$ cat config.mk
export PLATFORM = ihp-sg13g2
export DESIGN_NAME = alu_issue_stage
export DESIGN_NICKNAME = d
export VERILOG_FILES = /design/src/rtl/alu_pkg.sv /design/src/rtl/alu_regfile.sv /design/src/rtl/alu_issue_stage.sv
export SDC_FILE = /design/constraint.sdc
export NUM_CORES = 2
export LEC_CHECK = 0
export ABC_AREA = 1
export ABC_CLOCK_PERIOD_IN_PS = 1800
export BUFFER_PORTS_ARGS = -buffer_cell sg13g2_buf_4
export CAP_MARGIN = 20
export CORE_UTILIZATION = 25
export CTS_CLUSTER_SIZE = 7
export DETAILED_ROUTE_END_ITERATION = 12
export PLACE_DENSITY = 0.43
export SYNTH_ARGS = -nofsm -noshare
export SYNTH_HDL_FRONTEND = slang
export SYNTH_SLANG_ARGS = --single-unit
$ cat constraint.sdc
create_clock -name clk -period 1.8 [get_ports clk]
set_clock_uncertainty 0.05 [all_clocks]
set_input_delay 0.18 -clock clk [delete_from_list [all_inputs] [get_ports clk]]
set_output_delay 0.18 -clock clk [all_outputs]
set_load 0.05 [all_outputs]
$ cat src/rtl/alu_pkg.sv
// Opcode map and datapath width shared by the ALU issue stage and the ALU it drives.
package alu_pkg;

   localparam int DW = 32;

   localparam logic [6:0] OP_ADD  = 7'h00;
   localparam logic [6:0] OP_SUB  = 7'h01;
   localparam logic [6:0] OP_MUL  = 7'h02;
   localparam logic [6:0] OP_DIV  = 7'h03;
   localparam logic [6:0] OP_AND  = 7'h04;
   localparam logic [6:0] OP_OR   = 7'h05;
   localparam logic [6:0] OP_XOR  = 7'h06;
   localparam logic [6:0] OP_NOR  = 7'h07;
   localparam logic [6:0] OP_SLL  = 7'h08;
   localparam logic [6:0] OP_SRL  = 7'h09;
   localparam logic [6:0] OP_SRA  = 7'h0A;
   localparam logic [6:0] OP_LAST = OP_SRA;

   function automatic logic is_illegal(input logic [6:0] op);
      return op > OP_LAST;
   endfunction

endpackage

$ cat src/rtl/alu_regfile.sv
// Register file: two combinational read ports, one synchronous write port, r0 hard-wired to zero.
module alu_regfile
   import alu_pkg::*;
#(
   parameter int NREGS = 16,
   parameter int AW    = $clog2(NREGS),
   parameter int RDW   = DW
) (
   input  logic           clk,
   input  logic           rst,
   input  logic [AW-1:0]  rd_addr_a,
   output logic [RDW-1:0] rd_data_a,
   input  logic [AW-1:0]  rd_addr_b,
   output logic [RDW-1:0] rd_data_b,
   input  logic           wr_en,
   input  logic [AW-1:0]  wr_addr,
   input  logic [RDW-1:0] wr_data
);

   logic [RDW-1:0] mem_q [NREGS];
   logic [RDW-1:0] mem_d [NREGS];

   always_comb begin
      mem_d = mem_q;
      if (wr_en && (wr_addr != '0)) begin
         mem_d[wr_addr] = wr_data;
      end
   end

   always_ff @(posedge clk) begin
      if (rst) begin
         for (int i = 0; i < NREGS; i++) begin
            mem_q[i] <= '0;
         end
      end else begin
         mem_q <= mem_d;
      end
   end

   assign rd_data_a = (rd_addr_a == '0) ? '0 : mem_q[rd_addr_a];
   assign rd_data_b = (rd_addr_b == '0) ? '0 : mem_q[rd_addr_b];

endmodule

$ cat src/rtl/alu_issue_stage.sv
// Issue/writeback stage around an external combinational ALU: operand read with
// forwarding at issue, one E-stage slot, retirement with error pulses and a retire counter.
module alu_issue_stage
   import alu_pkg::*;
#(
   parameter int NREGS = 16,
   parameter int AW    = $clog2(NREGS),
   parameter int SDW   = DW
) (
   input  logic           clk,
   input  logic           rst,
   input  logic           in_valid,
   output logic           in_ready,
   input  logic [6:0]     in_op,
   input  logic [AW-1:0]  in_rd,
   input  logic [AW-1:0]  in_rs1,
   input  logic [AW-1:0]  in_rs2,
   input  logic           in_use_imm,
   input  logic [SDW-1:0] in_imm,
   output logic [SDW-1:0] alu_a,
   output logic [SDW-1:0] alu_b,
   output logic [6:0]     alu_op,
   input  logic [SDW-1:0] alu_result,
   output logic           wb_valid,
   input  logic           wb_ready,
   output logic [AW-1:0]  wb_rd,
   output logic [SDW-1:0] wb_data,
   output logic           err_illegal,
   output logic           err_div0,
   output logic [31:0]    retire_count
);

   logic           e_valid_q, e_valid_d;
   logic [AW-1:0]  e_rd_q, e_rd_d;
   logic           e_illegal_q, e_illegal_d;
   logic [SDW-1:0] alu_a_q, alu_a_d;
   logic [SDW-1:0] alu_b_q, alu_b_d;
   logic [6:0]     alu_op_q, alu_op_d;
   logic [31:0]    retire_count_q, retire_count_d;
   logic           err_illegal_q, err_illegal_d;
   logic           err_div0_q, err_div0_d;

   logic           retire, accept, div0, suppress, fwd_ok;
   logic [SDW-1:0] rf_a, rf_b, opnd_a, opnd_b;

   alu_regfile #(.NREGS(NREGS), .AW(AW), .RDW(SDW)) u_regfile (
      .clk       (clk),
      .rst       (rst),
      .rd_addr_a (in_rs1),
      .rd_data_a (rf_a),
      .rd_addr_b (in_rs2),
      .rd_data_b (rf_b),
      .wr_en     (retire && !suppress),
      .wr_addr   (e_rd_q),
      .wr_data   (alu_result)
   );

   assign div0     = (alu_op_q == OP_DIV) && (alu_b_q == '0);
   assign suppress = e_illegal_q || div0;
   assign retire   = e_valid_q && wb_ready;
   assign in_ready = !e_valid_q || wb_ready;
   assign accept   = in_valid && in_ready;
   // rd==0 never matches a nonzero rs, so r0 writes can not leak through forwarding
   assign fwd_ok   = retire && !suppress;

   always_comb begin
      opnd_a = rf_a;
      if (in_rs1 == '0) begin
         opnd_a = '0;
      end else if (fwd_ok && (e_rd_q == in_rs1)) begin
         opnd_a = alu_result;
      end

      opnd_b = rf_b;
      if (in_use_imm) begin
         opnd_b = in_imm;
      end else if (in_rs2 == '0) begin
         opnd_b = '0;
      end else if (fwd_ok && (e_rd_q == in_rs2)) begin
         opnd_b = alu_result;
      end
   end

   always_comb begin
      e_valid_d      = e_valid_q;
      e_rd_d         = e_rd_q;
      e_illegal_d    = e_illegal_q;
      alu_a_d        = alu_a_q;
      alu_b_d        = alu_b_q;
      alu_op_d       = alu_op_q;
      retire_count_d = retire_count_q;
      err_illegal_d  = retire && e_illegal_q;
      err_div0_d     = retire && div0;

      if (retire || accept) begin
         e_valid_d = accept;
      end
      if (retire) begin
         retire_count_d = retire_count_q + 32'd1;
      end
      if (accept) begin
         e_rd_d      = in_rd;
         e_illegal_d = is_illegal(in_op);
         alu_a_d     = opnd_a;
         alu_b_d     = opnd_b;
         alu_op_d    = in_op;
      end
   end

   always_ff @(posedge clk) begin
      if (rst) begin
         e_valid_q      <= 1'b0;
         e_rd_q         <= '0;
         e_illegal_q    <= 1'b0;
         alu_a_q        <= '0;
         alu_b_q        <= '0;
         alu_op_q       <= '0;
         retire_count_q <= '0;
         err_illegal_q  <= 1'b0;
         err_div0_q     <= 1'b0;
      end else begin
         e_valid_q      <= e_valid_d;
         e_rd_q         <= e_rd_d;
         e_illegal_q    <= e_illegal_d;
         alu_a_q        <= alu_a_d;
         alu_b_q        <= alu_b_d;
         alu_op_q       <= alu_op_d;
         retire_count_q <= retire_count_d;
         err_illegal_q  <= err_illegal_d;
         err_div0_q     <= err_div0_d;
      end
   end

   assign alu_a        = alu_a_q;
   assign alu_b        = alu_b_q;
   assign alu_op       = alu_op_q;
   assign wb_valid     = e_valid_q;
   assign wb_rd        = e_rd_q;
   assign wb_data      = suppress ? '0 : alu_result;
   assign err_illegal  = err_illegal_q;
   assign err_div0     = err_div0_q;
   assign retire_count = retire_count_q;

endmodule
### Word level (Yosys, flattened, before mapping)

Index checks and enable logic that the tools add are counted.

| storage, ports and cells | value |
|---|---|
| bits in registers | 623 |
| input port bits | 88 |
| output and inout bits | 143 |
| logic and storage cells | 71 |

| cells by class | value |
|---|---|
| add/subtract/negate cells | 1 |
| order comparisons | 5 |
| equality and inequality tests | 3 |
| mux-type cells | 15 |
| bitwise logic cells | 3 |
| reductions and logical operators | 19 |

Operator list:

| operator | count |
|---|---|
| $bwmux 512 | 1 |
| $mux 32 | 11 |
| $bmux 32 s4 | 2 |
| $demux 32 s4 | 1 |
| $add 32x1->32 const B | 1 |
| $logic_not 32->1 | 1 |
| $ge 5x5->1 const B | 3 |
| $not 4->5 | 3 |
| $logic_and 1x1->1 | 10 |
| $eq 4x4->1 | 2 |
| $logic_not 4->1 | 2 |
| $eq 7x2->1 const B | 1 |
| $gt 7x4->1 const B | 1 |
| $lt 5x1->1 const B | 1 |
| $reduce_bool 4->1 | 1 |
| $logic_or 1x1->1 | 3 |
| $logic_not 1->1 | 2 |

### Longest topological paths before layout

| logic depth | value |
|---|---|
| word-level depth | 9 |
| mapped depth | 15 |
| depth with buffers taken out | 11 |

### Modules after synthesis

Synthesis repeated with hierarchy kept, for this count alone.

| unflattened totals | value |
|---|---|
| cells, all modules | 5202 |
| area total of the unflattened synthesis | 68798.4 µm² |

By module, submodules not included:

| module | instances | cells an instance | area each (µm²) | sequential area each (µm²) |
|---|---|---|---|---|
| alu_regfile | 1 | 4304 | 57144.5 | 23514.6 |
| alu_issue_stage | 1 | 898 | 11653.9 | 5437.8 |

### Worst setup path before layout

Ideal clock, no wire load.

| path | value |
|---|---|
| kind | reg-to-reg |
| from | register e_valid_q, in the netlist wb_valid |
| to | register retire_count_q[19], in the netlist retire_count[19] |
| library setup time | 0.130 ns |
| arrival | 1.519 ns |
| data required time | 1.620 ns |
| slack | 0.101 ns |
| cell stages (with the launch flop) | 14 |
| buffers on the path | 3 |
| clock period less this slack | 1.699 ns |
| cells stage by stage | dfrbpq_1 > nand2_2 > buf_8 > nor2_2 > nand4_1 > buf_4 > nor3_2 > nand4_1 > buf_4 > nor3_2 > inv_4 > nor2_2 > nor2_1 > nor3_1 |

| between the ends | value |
|---|---|
| word-level cells in the longest chain between the ends | 1 |

Ends and longest elaborated chain:

| element | RTL line | text |
|---|---|---|
| from (decl) | alu_issue_stage.sv:33 | `logic e_valid_q, e_valid_d;` |
| from (signal assigned) | alu_issue_stage.sv:122 | `e_valid_q <= e_valid_d;` |
| $logic_and 1x1->1 | alu_issue_stage.sv:60 | `assign retire = e_valid_q && wb_ready;` |
| to (signal assigned) | alu_issue_stage.sv:128 | `retire_count_q <= retire_count_d;` |
| to (decl) | alu_issue_stage.sv:39 | `logic [31:0] retire_count_q, retire_count_d;` |

Every way passes these cells.
A chain may end at the register's enable or synchronous reset.

### Final worst setup path

| path | value |
|---|---|
| from | register alu_b_q[19], in the netlist alu_b[19] |
| to | register alu_b_q[2], in the netlist alu_b[2] |

| between the ends | value |
|---|---|
| word-level cells in the longest chain between the ends | 9 |

Ends and longest elaborated chain:

| element | RTL line | text |
|---|---|---|
| from (decl) | alu_issue_stage.sv:37 | `logic [SDW-1:0] alu_b_q, alu_b_d;` |
| from (signal assigned) | alu_issue_stage.sv:126 | `alu_b_q <= alu_b_d;` |
| $logic_not 32->1 | alu_issue_stage.sv:58 | `assign div0 = (alu_op_q == OP_DIV) && (alu_b_q == '0);` |
| $logic_and 1x1->1 | alu_issue_stage.sv:58 |  |
| $logic_or 1x1->1 | alu_issue_stage.sv:59 | `assign suppress = e_illegal_q \|\| div0;` |
| $logic_not 1->1 | alu_issue_stage.sv:64 | `assign fwd_ok = retire && !suppress;` |
| $logic_and 1x1->1 | alu_issue_stage.sv:64 |  |
| $logic_and 1x1->1 | alu_issue_stage.sv:79 | `end else if (fwd_ok && (e_rd_q == in_rs2)) begin` |
| $mux 32 | alu_issue_stage.sv:79 |  |
| $mux 32 | alu_issue_stage.sv:77 | `end else if (in_rs2 == '0) begin` |
| $mux 32 | alu_issue_stage.sv:75 | `if (in_use_imm) begin` |

Every way passes these cells.

==> impl_metrics.yaml <==
routing:
  wl_um: 236000
  detail-route-antenna-nets: 0
  detail_route.iter0.violations: 2349
  post_drt_wl_per_cell_um: 36.0
  first_pass_iteration_count_of_the_detailed_router: 5
  via_count: 38400
  detail_route.drc_violations: 0
  route.detailed.vias_per_inst: 5.88
place:
  place.detailed.hpwl_um: 191000
  globalplace.congestion: 0.491
  port_buffers: 230
logic_synthesis:
  area_of_the_mapped_netlist_um2: 64900
  synthDominantCellAreaShare: 0.446
  synth.avg_cell_area_um2: 13.0
  yosys-top-cells-area: "sg13g2_dfrbpq_1 (45%), sg13g2_a21oi_1 (12%), sg13g2_o21ai_1 (9.2%)"
  synthDominantAreaCellType: "sg13g2_dfrbpq_1"
  post-synth-top-count-cell: "sg13g2_a21oi_1"
  netlist_instances: 4985
  netlist_top_cells_count: "sg13g2_a21oi_1 (836), sg13g2_o21ai_1 (655), sg13g2_nor2_1 (637)"
  yosysSeqAreaShare: 0.446
  synth_warnings: 1
  synth.distinct_cells: 30
  yosys_most_used_dff: "sg13g2_dfrbpq_1"
  synth-seq-cells: 591
clocking:
  numCtsBuffers: 102
  clock_tree.root_cell: "sg13g2_buf_16"
  cts-htree-levels: 4
  cts_num_sinks: 591
  insertion_delay_ns: 0.38
  ctsLongestPathBuffers: 3
  tritoncts: "built"
  worst_setup_hold_path_clk_slew_ns: 0.03
hold_path:
  end_of_the_worst_hold_path: "wb_rd[2]$_SDFFE_PP0P_"
  hp-class: "in -> reg"
  hold_depth: 3
  worstHoldStart: "in_rd[2]"
critical_path:
  cp-startpoint: "alu_b[19]$_SDFFE_PP0P_"
  timing.rr.start: "alu_b[19]$_SDFFE_PP0P_"
  r2r.worst_path.cells: 12
  worstPathCellList: "nor4_2 > nand4_1 > nand2b_2 > nand2_2 > buf_1 > nor2_2 > buf_8 > buf_16 > nand3_1 > nand3_1 > buf_4 > a21oi_2"
  crit_path_slowest_cell: "sg13g2_nand3_1"
  critical_path.max_stage_delay_ns: 0.36
  start_kind: "flop"
  critPathMaxFanout: 3
  critical_path_arrival_ns: 2.12
  timing.critical_path.required_ns: 1.99
  crit_type: "reg -> reg"
  r2r_slack_ns: -0.13
  cpLargestDelayFamily: "simple AND/OR/NAND/NOR gates"
  cp_num_buf_inv: 4
  worstReg2RegEnd: "alu_b[2]$_SDFFE_PP0P_"
  most_used_cell_along_the_critical_path: "sg13g2_nand3_1"
  setup.worst_path.end_class: "flop"
global_route:
  grt_antenna_before_repair: 9
  first_global_vias: 38300
  grt_overflow_total: 0
  global_route_wire_length_before_repair_um: 328000
  track_usage: 0.101
  grt_max_degree: 17
cells_and_area:
  syn2layout_area_growth_pct: 39.4
  proportion_of_layout_cells_with_a_drive_suffix_above_1: 0.158
  num-fill-cells: 17100
  finish.net_count: 6615
  final_core_utilization: 0.351
floorplanning:
  floorplan.tapcells: 0
  floorplan.die_area_um2: 296000
  boundaryPins: 231
  floorplan.core_area_um2: 258000
  number_of_placement_rows: 134
  chipWidth_um: 544
  initial_utilization: 0.252
  fp.dieH_um: 544
timing:
  measured_slew_at_the_worst_slew_check_pin_ns: 0.593
  layout_worst_path_cycle_share: 1.07
  final-max-slew-violation-count: 0
  timing.fmax_ghz: 0.517
  timing.final.setup_violations: 114
  post-route-min-period_ns: 1.93
  finalHoldViolations: 0
  timing.final.ws_setup_ns: -0.134
  grt_setup_unrepaired: "yes"
  maxSlewHeadroom: 0.763
  number_of_max_fanout_violations_in_the_final_report: 1
flow_run:
  cap_viol_max_count: 0
pwr:
  leakage_nw: 11000
  max_rail_drop_vdd_v: 0.0341
  cellPowerDensity_nw_per_um2: 396
  p_total_mw: 35.8
outcome:
  outcome: "complete, but fails checks"
  violations_in_the_final_reports: "fanout limit, setup timing"
per-stage QoR:
step | setup TNS (ns) | cells | cell area, µm² | hold WS (ns) | setup slack, ns
after floorplan | 0 | 5575 | 69200 | 0.226 | 0.101
after global placement | -27.27 | 6296 | 81200 | 0.240 | -0.284
after detailed placement | -21.36 | 6298 | 81200 | 0.244 | -0.278
after CTS | -7.56 | 6507 | 89200 | 0.00309 | -0.183
after global routing | -31.47 | 6537 | 90400 | 0.0214 | -0.254
final | -3.06 | 6538 | 90400 | 0.132 | -0.134
layer usage:
layer   share of wire  global-route usage  wire length [µm]
Metal2           0.49               0.227            115000
Metal3           0.48               0.179            114000
Metal4          0.027             0.00114              6340
Metal5         0.0014                   0               330
kinds of logic (layout without fill, tap and decap cells):
family	after synthesis	count (layout)	share of synthesized area
mux	4	4	0.00112
simple gates	1792	1792	0.219
flops	591	591	0.446
buf+inv	960	1922	0.0991
xor+xnor	8	8	0.00179
compound gates	1629	1629	0.233
other cells	1	592	0.000112
cell type report:
type | count | area [µm²] | share of cell area
Inverter | 427 | 2330 | 0.0258
Multi-Input combinational cell | 3433 | 29700 | 0.329
Clock buffer | 113 | 5130 | 0.0567
Antenna cell | 1 | 5.44 | 0.0000602
Timing Repair Buffer | 1381 | 19900 | 0.221
Clock inverter | 1 | 10.9 | 0.000120
Tie cell | 591 | 4290 | 0.0474
Sequential cell | 591 | 29000 | 0.320
worst reg2reg max path, delay by kind of cell (launching register included):
family	cells	stage delay [ns]
AND/OR/NAND/NOR	7	1.06
AO/OA/AOI/OAI	1	0.06
buffers and inverters	4	0.44
flip-flops	1	0.18
how the worst max path moves through the flow:
stage,cells after the start,slack (ns),endpoint
6_report,12,-0.13,alu_b[2]$_SDFFE_PP0P_
5_1_grt,11,-0.25,wb_data[18]
4_1_cts,9,-0.18,wb_data[18]
3_5_place_dp,10,-0.28,alu_b[2]$_SDFFE_PP0P_
3_3_place_gp,14,-0.28,alu_b[14]$_SDFFE_PP0P_
2_1_floorplan,13,0.10,retire_count[19]$_SDFFE_PP0P_
layout by cell type (no fill, tap or decap), types with 2 or more instances in the layout:
cell type | netlist | routed
sg13g2_a21o_1 | 31 | 31
sg13g2_a21oi_1 | 836 | 823
sg13g2_a21oi_2 | 0 | 13
sg13g2_a221oi_1 | 3 | 3
sg13g2_a22oi_1 | 104 | 104
sg13g2_and2_1 | 17 | 14
sg13g2_and2_2 | 0 | 3
sg13g2_and3_1 | 4 | 4
sg13g2_buf_1 | 426 | 458
sg13g2_buf_16 | 0 | 175
sg13g2_buf_2 | 102 | 209
sg13g2_buf_4 | 4 | 319
sg13g2_buf_8 | 1 | 254
sg13g2_dfrbpq_1 | 591 | 584
sg13g2_dfrbpq_2 | 0 | 7
sg13g2_dlygate4sd3_1 | 0 | 79
sg13g2_inv_1 | 426 | 425
sg13g2_inv_4 | 1 | 2
sg13g2_mux2_1 | 4 | 4
sg13g2_nand2_1 | 550 | 545
sg13g2_nand2_2 | 2 | 7
sg13g2_nand2b_1 | 12 | 11
sg13g2_nand2b_2 | 1 | 2
sg13g2_nand3_1 | 449 | 449
sg13g2_nand4_1 | 9 | 9
sg13g2_nor2_1 | 637 | 612
sg13g2_nor2_2 | 3 | 28
sg13g2_nor2b_1 | 18 | 18
sg13g2_nor3_1 | 78 | 75
sg13g2_nor3_2 | 5 | 8
sg13g2_nor4_2 | 0 | 4
sg13g2_o21ai_1 | 655 | 655
sg13g2_or4_1 | 2 | 2
sg13g2_tiehi | 1 | 591
sg13g2_xor2_1 | 8 | 8
timing repair:
action	CTS	global route
hold endpoints to repair	271	1
endpoints found under the setup margin	333	528
setup buffers	20	29
pin swaps	20	30
hold buffers	78	1
resized for setup	163	109
flip-flops by register name (all words and copies together) (netlist names):
name and count:
alu_a 32, alu_b 32, alu_op 7, e_illegal_q 1, err_div0 1, err_illegal 1, retire_count 32, u_regfile.mem_q 480
wb_rd 4, wb_valid 1
power breakdown:
part | switching, mW | internal, mW
clock | 4.71 | 9.11
sequential | 0.0798 | 18.0
combinational | 2.42 | 1.45
Power figures use the tool's default switching activity.
